**config.mk**
```make
export PLATFORM = ihp-sg13g2
export DESIGN_NAME = sd_spi_master
export DESIGN_NICKNAME = d
export VERILOG_FILES = /design/src/rtl/sd_pkg.sv /design/src/rtl/sd_spi_clkgen.sv /design/src/rtl/sd_spi_master.sv
export SDC_FILE = /design/constraint.sdc
export NUM_CORES = 1
export LEC_CHECK = 0
export BUFFER_PORTS_ARGS = -buffer_cell sg13g2_buf_2
export CAP_MARGIN = 20
export CELL_PAD_IN_SITES_DETAIL_PLACEMENT = 1
export CELL_PAD_IN_SITES_GLOBAL_PLACEMENT = 1
export CORE_AREA = 24 24 270 273
export DETAILED_ROUTE_END_ITERATION = 8
export DIE_AREA = 0 0 294 297
export PLACE_DENSITY = 0.56
export SYNTH_ARGS = -nofsm -noshare
export SYNTH_HDL_FRONTEND = slang
export SYNTH_HIERARCHICAL = 1
export SYNTH_SLANG_ARGS = --single-unit
```
**constraint.sdc**
```tcl
create_clock -name spi_clk_i -period 3.7 [get_ports spi_clk_i]
set_input_delay 0.37 -clock spi_clk_i [delete_from_list [all_inputs] [get_ports spi_clk_i]]
set_output_delay 0.37 -clock spi_clk_i [all_outputs]
set_load 0.01 [all_outputs]
```
**src/rtl/sd_pkg.sv**
```systemverilog
// Shared definitions for the SD-card SPI engine: FSM states, canned
// command frames, response lengths, divider codes and small helpers.
package sd_pkg;

  typedef enum logic [2:0] {
    ST_IDLE  = 3'd0,
    ST_DUMMY = 3'd1,
    ST_CMD   = 3'd2,
    ST_POLL  = 3'd3,
    ST_RESP  = 3'd4,
    ST_TAIL  = 3'd5,
    ST_DONE  = 3'd6
  } sd_state_t;

  localparam logic [47:0] CMD0  = 48'h400000000095;
  localparam logic [47:0] CMD8  = 48'h48000001AA87;
  localparam logic [47:0] CMD55 = 48'h770000000001;
  localparam logic [47:0] CMD58 = 48'h7A0000000001;

  localparam logic [2:0] RESP_R1 = 3'd1;
  localparam logic [2:0] RESP_R3 = 3'd5;
  localparam logic [2:0] RESP_R7 = 3'd5;

  localparam logic [1:0] DIV_SLOW = 2'd3;
  localparam logic [1:0] DIV_FAST = 2'd0;

  // Mirror a frame so an LSB-first transfer can reuse the MSB-first shifter.
  function automatic logic [47:0] bit_reverse48(input logic [47:0] v);
    logic [47:0] r;
    r = 48'd0;
    for (int i = 0; i < 48; i++) begin
      r[i] = v[47-i];
    end
    return r;
  endfunction

  // Response length is 1..6 bytes; 0 means one byte, anything above 6 means six.
  function automatic logic [2:0] clamp_resp_len(input logic [2:0] len);
    logic [2:0] r;
    if (len == 3'd0) begin
      r = 3'd1;
    end else if (len > 3'd6) begin
      r = 3'd6;
    end else begin
      r = len;
    end
    return r;
  endfunction

endpackage

```
**src/rtl/sd_spi_clkgen.sv**
```systemverilog
// SCK generator: half-period of 4^div system cycles while enabled, always
// starting with a low half. Strobes mark the cycle in which SCK toggles.
module sd_spi_clkgen
  import sd_pkg::*;
(
  input  logic       clk,
  input  logic       rst,
  input  logic       en,
  input  logic [1:0] div,
  output logic       sck,
  output logic       rise_tick,
  output logic       fall_tick
);

  logic [5:0] cnt_r;
  logic [5:0] half_m1_s;
  logic       sck_r;
  logic       wrap_s;

  // Terminal count of the half-period counter for the selected divider.
  always_comb begin
    half_m1_s = 6'd63;
    case (div)
      2'd0:    half_m1_s = 6'd0;
      2'd1:    half_m1_s = 6'd3;
      2'd2:    half_m1_s = 6'd15;
      default: half_m1_s = 6'd63;
    endcase
  end

  // Half-period counter and SCK register; idle parks SCK low with a fresh count.
  always_ff @(posedge clk) begin
    if (rst) begin
      cnt_r <= 6'd0;
      sck_r <= 1'b0;
    end else if (!en) begin
      cnt_r <= 6'd0;
      sck_r <= 1'b0;
    end else if (cnt_r == half_m1_s) begin
      cnt_r <= 6'd0;
      sck_r <= ~sck_r;
    end else begin
      cnt_r <= cnt_r + 6'd1;
    end
  end

  assign wrap_s    = en && (cnt_r == half_m1_s);
  assign rise_tick = wrap_s && !sck_r;
  assign fall_tick = wrap_s && sck_r;
  assign sck       = sck_r;

endmodule

```
**src/rtl/sd_spi_master.sv**
```systemverilog
// SPI mode-0 command engine for an SD card: sends a 48-bit frame, polls for
// the first non-0xFF byte, captures 1..6 response bytes, then clocks a tail
// with CS high. A dummy request clocks the power-up dummy cycles instead.
module sd_spi_master
  import sd_pkg::*;
#(
  parameter int NCR_MAX    = 8,
  parameter int DUMMY_CLKS = 80,
  parameter int TAIL_CLKS  = 8
) (
  input  logic        spi_clk_i,
  input  logic        spi_rst_i,
  input  logic        spi_start_i,
  input  logic        spi_dummy_i,
  input  logic        spi_fbo_i,
  input  logic [1:0]  spi_div_i,
  input  logic [47:0] spi_cmd_i,
  input  logic [2:0]  spi_resp_len_i,
  input  logic        spi_miso_i,
  output logic        spi_sck_o,
  output logic        spi_mosi_o,
  output logic        spi_cs_n_o,
  output logic [47:0] spi_data_o,
  output logic        spi_done_o,
  output logic        spi_busy_o,
  output logic        spi_timeout_o
);

  sd_state_t   state_r, state_nxt;
  logic [1:0]  div_r;
  logic [2:0]  len_r;
  logic [46:0] shift_r;
  logic [6:0]  bit_cnt;
  logic [7:0]  poll_cnt;
  logic [2:0]  byte_cnt;
  logic [7:0]  rx_byte;
  logic [47:0] data_r;
  logic        mosi_r, cs_n_r, done_r, busy_r, timeout_r;
  logic        clk_en, rise_tick, fall_tick;
  logic        byte_end, resp_hit, poll_last, resp_last, count_last;
  logic [47:0] cmd_ord;

  sd_spi_clkgen u_clkgen (
    .clk       (spi_clk_i),
    .rst       (spi_rst_i),
    .en        (clk_en),
    .div       (div_r),
    .sck       (spi_sck_o),
    .rise_tick (rise_tick),
    .fall_tick (fall_tick)
  );

  // Next-state decode plus the shared end-of-bit/byte conditions.
  always_comb begin
    state_nxt  = state_r;
    clk_en     = (state_r == ST_DUMMY) || (state_r == ST_CMD) || (state_r == ST_POLL) ||
                 (state_r == ST_RESP)  || (state_r == ST_TAIL);
    byte_end   = fall_tick && (bit_cnt[2:0] == 3'd7);
    resp_hit   = (rx_byte != 8'hFF);
    poll_last  = (poll_cnt == 8'(NCR_MAX - 1));
    resp_last  = ((byte_cnt + 3'd1) == len_r);
    count_last = ((state_r == ST_DUMMY) && (bit_cnt == 7'(DUMMY_CLKS - 1))) ||
                 ((state_r == ST_TAIL)  && (bit_cnt == 7'(TAIL_CLKS - 1)));
    cmd_ord    = spi_fbo_i ? bit_reverse48(spi_cmd_i) : spi_cmd_i;
    case (state_r)
      ST_IDLE: begin
        if (spi_start_i) begin
          state_nxt = spi_dummy_i ? ST_DUMMY : ST_CMD;
        end else begin
          state_nxt = ST_IDLE;
        end
      end
      // Dummy clocks run straight into the tail, which is electrically identical.
      ST_DUMMY, ST_TAIL: begin
        if (fall_tick && count_last) begin
          state_nxt = (state_r == ST_DUMMY) ? ST_TAIL : ST_DONE;
        end else begin
          state_nxt = state_r;
        end
      end
      ST_CMD: begin
        if (fall_tick && (bit_cnt == 7'd47)) begin
          state_nxt = ST_POLL;
        end else begin
          state_nxt = ST_CMD;
        end
      end
      ST_POLL: begin
        if (byte_end && resp_hit) begin
          state_nxt = (len_r == 3'd1) ? ST_TAIL : ST_RESP;
        end else if (byte_end && poll_last) begin
          state_nxt = ST_TAIL;
        end else begin
          state_nxt = ST_POLL;
        end
      end
      ST_RESP: begin
        if (byte_end && resp_last) begin
          state_nxt = ST_TAIL;
        end else begin
          state_nxt = ST_RESP;
        end
      end
      ST_DONE: state_nxt = ST_IDLE;
      default: state_nxt = ST_IDLE;
    endcase
  end

  // State register.
  always_ff @(posedge spi_clk_i) begin
    if (spi_rst_i) begin
      state_r <= ST_IDLE;
    end else begin
      state_r <= state_nxt;
    end
  end

  // Datapath: command shifter, bit/byte counters, response capture and pin registers.
  always_ff @(posedge spi_clk_i) begin
    if (spi_rst_i) begin
      div_r     <= 2'd0;
      len_r     <= 3'd0;
      shift_r   <= 47'd0;
      bit_cnt   <= 7'd0;
      poll_cnt  <= 8'd0;
      byte_cnt  <= 3'd0;
      rx_byte   <= 8'd0;
      data_r    <= 48'd0;
      mosi_r    <= 1'b1;
      cs_n_r    <= 1'b1;
      done_r    <= 1'b0;
      busy_r    <= 1'b0;
      timeout_r <= 1'b0;
    end else begin
      done_r <= (state_nxt == ST_DONE);
      busy_r <= (state_nxt != ST_IDLE) && (state_nxt != ST_DONE);
      cs_n_r <= !((state_nxt == ST_CMD) || (state_nxt == ST_POLL) || (state_nxt == ST_RESP));
      case (state_r)
        ST_IDLE: begin
          if (spi_start_i) begin
            div_r     <= spi_div_i;
            len_r     <= clamp_resp_len(spi_resp_len_i);
            timeout_r <= 1'b0;
            bit_cnt   <= 7'd0;
            poll_cnt  <= 8'd0;
            byte_cnt  <= 3'd0;
            rx_byte   <= 8'd0;
            if (spi_dummy_i) begin
              data_r <= {48{1'b1}};
              mosi_r <= 1'b1;
            end else begin
              data_r  <= 48'd0;
              mosi_r  <= cmd_ord[47];
              shift_r <= cmd_ord[46:0];
            end
          end
        end
        ST_DUMMY, ST_TAIL: begin
          if (fall_tick) begin
            bit_cnt <= count_last ? 7'd0 : bit_cnt + 7'd1;
          end
        end
        ST_CMD: begin
          if (fall_tick) begin
            if (bit_cnt == 7'd47) begin
              bit_cnt <= 7'd0;
              mosi_r  <= 1'b1;
            end else begin
              bit_cnt <= bit_cnt + 7'd1;
              mosi_r  <= shift_r[46];
              shift_r <= {shift_r[45:0], 1'b0};
            end
          end
        end
        ST_POLL, ST_RESP: begin
          if (rise_tick) begin
            rx_byte <= {rx_byte[6:0], spi_miso_i};
          end
          if (fall_tick) begin
            bit_cnt <= byte_end ? 7'd0 : bit_cnt + 7'd1;
          end
          if (byte_end) begin
            if (state_r == ST_POLL) begin
              if (resp_hit) begin
                data_r   <= {40'd0, rx_byte};
                byte_cnt <= 3'd1;
              end else if (poll_last) begin
                data_r    <= {48{1'b1}};
                timeout_r <= 1'b1;
              end else begin
                poll_cnt <= poll_cnt + 8'd1;
              end
            end else begin
              data_r   <= {data_r[39:0], rx_byte};
              byte_cnt <= byte_cnt + 3'd1;
            end
          end
        end
        default: begin
        end
      endcase
    end
  end

  assign spi_mosi_o    = mosi_r;
  assign spi_cs_n_o    = cs_n_r;
  assign spi_data_o    = data_r;
  assign spi_done_o    = done_r;
  assign spi_busy_o    = busy_r;
  assign spi_timeout_o = timeout_r;

endmodule

```
Word level (Yosys, flattened, before mapping)
Cells that the tools add are included.
Storage, ports and cells
  flip-flop bits (word level): 141
  input bits: 59
  logic and storage cells: 157
Cells by class
  add/sub/neg operators: 4
  magnitude comparators: 1
  equality and inequality tests: 35
  muxes and demuxes: 58
  bitwise operators: 2
  reduce and logical (&&, ||, !) cells: 41
Operators with widths (count)
  $mux W48: 7
  $mux W47: 4
  $pmux W48 S2: 1
  $pmux W47 S2: 1
  $mux W7: 7
  $mux W8: 6
  $pmux W8 S2: 2
  $pmux W7 S4: 1
  $mux W3: 9
  $ne A2 B2 Y1 const B: 12
  $pmux W6 S3: 1
  $eq A3 B3 Y1 const B: 5
  $pmux W3 S5: 1
  $eq A3 B2 Y1 const B: 4
  $logic_and A1 B1 Y1: 12
  $mux W1: 12
  $reduce_and A6 Y1: 2
  $reduce_and A5 Y1: 2
  $add A8 B1 Y8 const B: 1
  $eq A8 B3 Y1 const B: 1
  $ne A8 B8 Y1 const B: 1
  $reduce_and A4 Y1: 2
  $add A7 B1 Y7 const B: 1
  $eq A7 B3 Y1 const B: 1
  27 further kinds: 45

Logic depth before layout (Yosys ltp)
Gate-level depths: netlist of run 1.
  word-level depth: 16
  depth in mapped cells: 15
  mapped depth without buffers: 11

Modules after synthesis
Netlist of run 1, hierarchy kept.
Modules (own cells, without submodules)
  sd_spi_master: times used 1, cells each 973, area each 14193.9 sq um
  sd_spi_clkgen: times used 1, cells each 44, area each 740.2 sq um

Worst setup path before layout of run 1
OpenSTA, ideal clock, no wires.
  path kind: register -> register
  start: reg div_r[1]
  end: reg poll_cnt[6]
  library setup time: 0.126 ns
  data arrival time: 1.690 ns
  data required time: 3.574 ns
  setup slack: 1.884 ns
  cell stages (with the launch flop): 14
  clock period less this slack: 1.816 ns
  path through: dfrbpq_1 -> and3_1 -> a22oi_1 -> a21oi_2 -> and3_1 -> buf_2 -> and4_1 -> a22oi_1 -> or2_1 -> buf_4 -> or2_1 -> buf_2 -> or4_1 -> a21oi_1
Between the ends
  cells in the longest elaborated chain, start to end: 8
  elaborated cells on any way between the ends: 10
RTL lines
  from (decl): line sd_spi_master.sv:30  | logic [1:0] div_r;
  from (signal assigned): line sd_spi_master.sv:141  | div_r <= spi_div_i;
  $eq A2 B2 Y1 (tied with other cells): line sd_spi_clkgen.sv:23  | case (div)
  $pmux W6 S3 (*): line sd_spi_clkgen.sv:23
  $eq A6 B6 Y1 (*): line sd_spi_clkgen.sv:47  | assign wrap_s = en && (cnt_r == half_m1_s);
  $logic_and A1 B1 Y1 (*): line sd_spi_clkgen.sv:47
  $logic_and A1 B1 Y1 (*): line sd_spi_clkgen.sv:49  | assign fall_tick = wrap_s && sck_r;
  via fall_tick: line sd_spi_master.sv:39  | logic clk_en, rise_tick, fall_tick;
  $logic_and A1 B1 Y1 (*): line sd_spi_master.sv:58  | byte_end = fall_tick && (bit_cnt[2:0] == 3'd7);
  $ne A2 B2 Y1 (no line) (*)
  $reduce_and A6 Y1 (no line) (*)
  to (signal assigned): line sd_spi_master.sv:191  | poll_cnt <= poll_cnt + 8'd1;
  to (decl): line sd_spi_master.sv:34  | logic [7:0] poll_cnt;
Mark *: on every way through the listed nets, which the timed path passes. The rest lies on a longest branch.
A chain may end at the register's enable or synchronous reset.

Worst setup path in the final report of run 1
  start: reg u_clkgen.cnt_r[0]
  end: reg data_r[45], in the netlist spi_data_o[45]
Between the ends
  cells in the longest elaborated chain, start to end: 6
RTL lines
  from (decl): line sd_spi_clkgen.sv:15  | logic [5:0] cnt_r;
  from (signal assigned): line sd_spi_clkgen.sv:43  | cnt_r <= cnt_r + 6'd1;
  $eq A6 B6 Y1: line sd_spi_clkgen.sv:47
  $logic_and A1 B1 Y1: line sd_spi_clkgen.sv:47
  $logic_and A1 B1 Y1: line sd_spi_clkgen.sv:49
  via fall_tick: line sd_spi_master.sv:39
  $logic_and A1 B1 Y1: line sd_spi_master.sv:58
  $ne A2 B2 Y1 (no line)
  $reduce_and A4 Y1 (no line)
  to (signal assigned): line sd_spi_master.sv:149  | data_r <= {48{1'b1}};
  to (signal assigned): line sd_spi_master.sv:185  | data_r <= {40'd0, rx_byte};
  to (signal assigned): line sd_spi_master.sv:188  | data_r <= {48{1'b1}};
  to (decl): line sd_spi_master.sv:37  | logic [47:0] data_r;
The timed path passes the listed nets, and every way through them passes these cells.

==> metrics.txt, run 1 <==
P_sw 0.921 mW; PortBufs 112; Worst R2R Start u_clkgen/cnt_r[0]; endpoints failing hold 0; critical path depth 12; largest area contributor in the netlist dfrbpq_1; failing checks max-fanout violations; status finished, violations left; crit-path leading delay family simple AND/OR/NAND/NOR gates; Starting DRT DRC Count between 200 and 300; area of the mapped netlist 14900 sq um; Core Area 60400 sq um; Detail Route Antenna Nets 0; number of global-route vias before repair 8163; n_diodes 0; setup slack, reg-to-reg between 1 and 1.5 ns; Slew HR 0.841; fin area 18300 sq um; Post-Route WL 35200 um; I/O Pins 113; Yosys top cell area share 0.463; Num Clock Sinks between 100 and 150; top cells by count, synth a21oi_1 (190), nand2_1 (143), dfrbpq_1 (141), nor2_1 (109); synthesized flop and latch total 141; TAP cells 0; sequential share of the synthesized area 0.463; worst skew pair latency 0.37 ns; internal power about 3.7 mW; post-cts sizing count 0; critical-path cell list and2_2 -> a22oi_1 -> a21oi_2 -> and3_1 -> nand2_2 -> o21ai_1 -> nand2_2 -> nor2b_2 -> buf_1 -> buf_1 -> buf_1 -> a221oi_1; CTS Hold Buffers Added 0; PwrDens 252 nW/um^2; CP Capture Type flip-flop; critical path endpoint spi_data_o[45]; fin crit share 0.652; chip width 294 um; DP Area between 15000 and 20000 sq um; Fin Clk Skew 0.0112 ns; worst-margin pin slew roughly 0.4 ns; Post-Synthesis Cells around 1k; Leak 2590 nW; initial antenna violation count 0; Root Driver buf_8; Flop pwr share 0.489; CP arrival about 2.7 ns; Gate power share 0.104; hold crit path type in2reg; switch share 0.200; Slowest-stage cell, CP and3_1; Clock transition at path regs 0.03 ns; initial core utilization 0.247; Max clock buf depth 3; Avg WL per Cell 26.3 um; Synth area leaders dfrbpq_1 (46%), a21oi_1 (12%), nand2_1 (6.9%), nor2_1 (5.3%), a221oi_1 (4.3%); DRC errors left 0; first-pass GRT wire length around 55000 um; TritonCTS clock tree built; number of buffers created by CTS between 40 and 50; RR Endpoint spi_data_o[45]; Ys Warns 4; max-fanout violation count 1; Global Route Usage Sum 0.0531; Peak VDD IR 8.67 mV; die height 297 um; Setup TNS 0 ns; RSZ-0062 raised after global routing false; Overflow after GRT 0; max-cap violations 0; WS Path Type reg2reg; Post CTS Setup Buffer Count 0; top achievable clock speed 414 MHz; syn avg cell area 14.7 sq um; Routability Congestion 0.490; WP buf/inv 3; reg2reg path depth 12; Slew Viols, Final 0; nets@finish between 1k and 1.5k; CP max stage delay 0.27 ns; fraction of layout cells with a size suffix above 1 0.131; TritonRoute pass-1 iters 4; # setup viols final 0; Synth Flop Type dfrbpq_1; Tot Pwr 4.60 mW; full die area about 87000 sq um; vias post-DR 7546; Worst setup SP type flip-flop; Worst EP required 3.93 ns; # rows 65; post-route minimum period 2.41 ns; Worst path most repeated cell buf_1; clock share of power 0.407; vias per cell 5.64; Max FO, Critical Path 8; Final HPWL DP approximately 28000 um; H-tree levels 5; Yosys cell types 37; Synth-to-Final Area Change 22.2%; final hold slack 0.163 ns; largest net degree at the start of global routing 17; CP startpoint u_clkgen/cnt_r[0]; most frequent cell after synthesis a21oi_1
==> through the flow <==
step / cells / util / worst slack [ns]
floorplan: 1156 / - / 1.88
global placement: 1277 / 0.276 / 1.36
detailed placement: 1277 / 0.276 / 1.28
CTS: 1339 / 0.302 / 1.26
global route: 1339 / 0.302 / 0.986
finish: 1339 / 0.302 / 1.29
==> power groups by stage <==
stage | logic, mW | registers [mW] | clock network, mW
CTS | 0.487 | 2.25 | 1.91
global route | 0.548 | 2.26 | 1.99
detailed placement | 0.484 | 2.27 | 0
finish | 0.478 | 2.25 | 1.87
global placement | 0.480 | 2.26 | 0
floorplan | 0.328 | 2.26 | 0
==> layout make-up <==
| cell class | instances | area, sq um |
|---|---|---|
| clock inverter | 13 | 70.8 |
| inverter | 54 | 296 |
| sequential | 141 | 6910 |
| timing repair buffer | 211 | 1730 |
| tie | 141 | 1020 |
| fill | 4499 | 42100 |
| multi-input combinational | 730 | 6720 |
| clock buffer | 49 | 1500 |
==> cells in the final DEF (no fill, tap or decap), types with 17 or more instances in the layout <==
cell type  count
buf_1         99
nand2b_1      17
o21ai_1       45
nor2_1       109
nor2b_1       53
buf_2        112
tiehi        141
a221oi_1      44
inv_1         66
nand2_1      143
a21oi_1      190
dfrbpq_1     141
buf_8         33
==> cell families after synthesis <==
| group | count (synthesis) | synth area share |
|---|---|---|
| AO/OA/AOI/OAI | 301 | 0.204 |
| XOR/XNOR | 17 | 0.0165 |
| buffers and inverters | 144 | 0.0866 |
| flip-flops | 141 | 0.463 |
| multiplexers | 3 | 0.00364 |
| other | 2 | 0.000972 |
| AND/OR/NAND/NOR | 409 | 0.226 |
==> worst min-delay path by stage <==
stage | depth (start not counted) | slack (ns) | from | end
floorplan | 2 | 0.27 | shift_r[0] | shift_r[0]
global placement | 2 | 0.29 | shift_r[0] | shift_r[0]
detailed placement | 2 | 0.29 | shift_r[0] | shift_r[0]
CTS | 3 | 0.14 | spi_div_i[0] | div_r[0]
global route | 3 | 0.14 | spi_div_i[0] | div_r[0]
finish | 2 | 0.16 | spi_rst_i | len_r[2]
==> registers in the layout, summed over array words and instances (netlist names), 6 cells and up <==
name and count:
poll_cnt 8, shift_r 47, spi_data_o 48, bit_cnt 7, u_clkgen/cnt_r 6, rx_byte 8
==> per-layer routing <==
| layer | wire (um) | up-vias | global-route usage | share of wire |
|---|---|---|---|---|
| Metal2 | 19300 | 3419 | 0.131 | 0.55 |
| Metal1 | - | 4050 | - | - |
| Metal3 | 15500 | 77 | 0.0855 | 0.44 |
| Metal5 | 0 | - | 0 | 0 |
| Metal4 | 290 | 0 | 0.0000971 | 0.0082 |
Note: power is estimated with default switching activity, not from simulation.
==> run 2: changes to the inputs <==
clock period = 2.5 ns   (was 3.7 ns; I/O delays follow)
==> run 2 against run 1 <==
Against the previous run: the run still ends with max-fanout violations unresolved; sequential cell count stayed put; die area unchanged; combinational power up 49%; critical path type unchanged; critical endpoint is now spi_data_o[43]; largest cell class unchanged; highest routed layer is now Metal5.
==> metrics.txt, run 2 (synthesis results as in run 1) <==
status finished, violations left; failing checks max-fanout violations; Max clock buf depth 3; vias post-DR 7467; DRC errors left 0; Metal3 routed WL 15100 um; Clock transition at path regs 0.03 ns; post-route minimum period 2.20 ns; PortBufs 112; Avg WL per Cell 25.9 um; endpoints failing hold 0; Tot Pwr 6.83 mW; worst-margin pin slew 0.425 ns; Post-Route WL 34900 um; number of buffers created by CTS 49; WS Path Type reg2reg; Metal4 WL post-DR 216 um; initial antenna violation count 0; n_diodes 0; Max FO, Critical Path 8; most frequent cells in the layout a21oi_1 (190), nand2_1 (143), dfrbpq_1 (141), tiehi (141), buf_2 (117); post-cts sizing count 0; # setup viols final 0; Detail Route Antenna Nets 0; TritonCTS clock tree built; RSZ-0062 raised after global routing false; fin area roughly 18000 sq um; Metal2 Routed Length 19600 um; # rows 65; largest net degree at the start of global routing 17; Setup TNS 0 ns; CTS Hold Buffers Added 0; Fin Clk Skew 0.0120 ns; setup slack, reg-to-reg 0.30 ns; fin crit share 0.880; first-pass GRT wire length 54500 um; Global Route Usage Sum 0.0528; Num Clock Sinks 141; CP Capture Type flip-flop; Worst R2R Start div_r[1]; TritonRoute pass-1 iters 4; initial core utilization 0.247; Slew Viols, Final 0; Routability Congestion 0.490; nets@finish 1396; CP arrival 2.43 ns; Worst EP required 2.73 ns; I/O Pins 113; Synth-to-Final Area Change 22.9%; H-tree levels 5; top layer in use Metal5; worst skew pair latency between 0.3 and 0.4 ns; PwrDens roughly 370 nW/um^2; TAP cells 0; Worst setup SP type flip-flop; Core Area 60400 sq um; max FFs per register 48; vias per cell approximately 5.5; fraction of layout cells with a size suffix above 1 0.136; chip width ~290 um; top achievable clock speed 454 MHz; CP startpoint div_r[1]; critical path endpoint spi_data_o[43]; hold crit path type in2reg; area of the multi-input gates 6720 sq um; final hold slack 0.0619 ns; reg2reg path depth 11; number of global-route vias before repair 8161; commonest non-fill, non-tap cell in the layout a21oi_1; Peak VDD IR about 3.8 mV; Slew HR 0.830; DP Area between 15000 and 20000 sq um; full die area 87300 sq um; Overflow after GRT 0; Root Driver buf_8; Starting DRT DRC Count around 300; Leak 2590 nW; fillcell total around 4.5k; RR Endpoint spi_data_o[43]; Final HPWL DP ~27000 um; register area about 7000 sq um; Post CTS Setup Buffer Count 0; max-fanout violation count 1; max-cap violations 0; die height 297 um
-- run 2: changes by cell type in the layout (fill, tap and decap cells not counted) --
| cell | change |
|---|---|
| buf_1 | +2 |
| and3_1 | -1 |
| and3_2 | +1 |
| buf_8 | +2 |
| buf_2 | +5 |
-- run 2: how the worst min path moves through the flow --
stage	end	cells past startpoint	from
after CTS	div_r[0]	3	spi_div_i[0]
after global routing	div_r[0]	3	spi_div_i[0]
after detailed placement	shift_r[41]	2	shift_r[41]
after global placement	shift_r[44]	2	shift_r[44]
final	div_r[0]	3	spi_div_i[0]
after floorplan	shift_r[0]	2	shift_r[0]
-- run 2: cell type report --
cell class,count,area share
timing repair buffer,220,0.100
multi-input combinational,730,0.366
clock buffer,49,0.0819
tie,141,0.0557
inverter,54,0.0161
clock inverter,13,0.00385
sequential,141,0.376
-- run 2: report_power, final --
part | internal (mW) | switching [mW]
Combinational | 0.271 | 0.442
Sequential | 3.26 | 0.0635
Clock | 1.91 | 0.873
-- run 2: worst max-delay path: stages, from the launching register on --
cell	delay, ns
dfrbpq_1	0.24
and3_1	0.15
a22oi_1	0.13
a21oi_2	0.19
and3_2	0.25
nand2_2	0.12
o21ai_1	0.18
nand2_2	0.16
buf_1	0.16
buf_2	0.14
buf_1	0.16
a221oi_1	0.18
-- run 2: layer usage --
metal	GRT usage	vias up
Metal4	0	2
Metal2	0.133	3366
Metal5	0	-
Metal1	-	4059
Metal3	0.0825	40
-- run 2: per-stage QoR --
stage	util	instances	worst slack [ns]
floorplan	-	1156	0.684
global placement	0.278	1286	0.379
detailed placement	0.278	1286	0.271
CTS	0.304	1348	0.261
global route	0.304	1348	0.0519
finish	0.304	1348	0.300
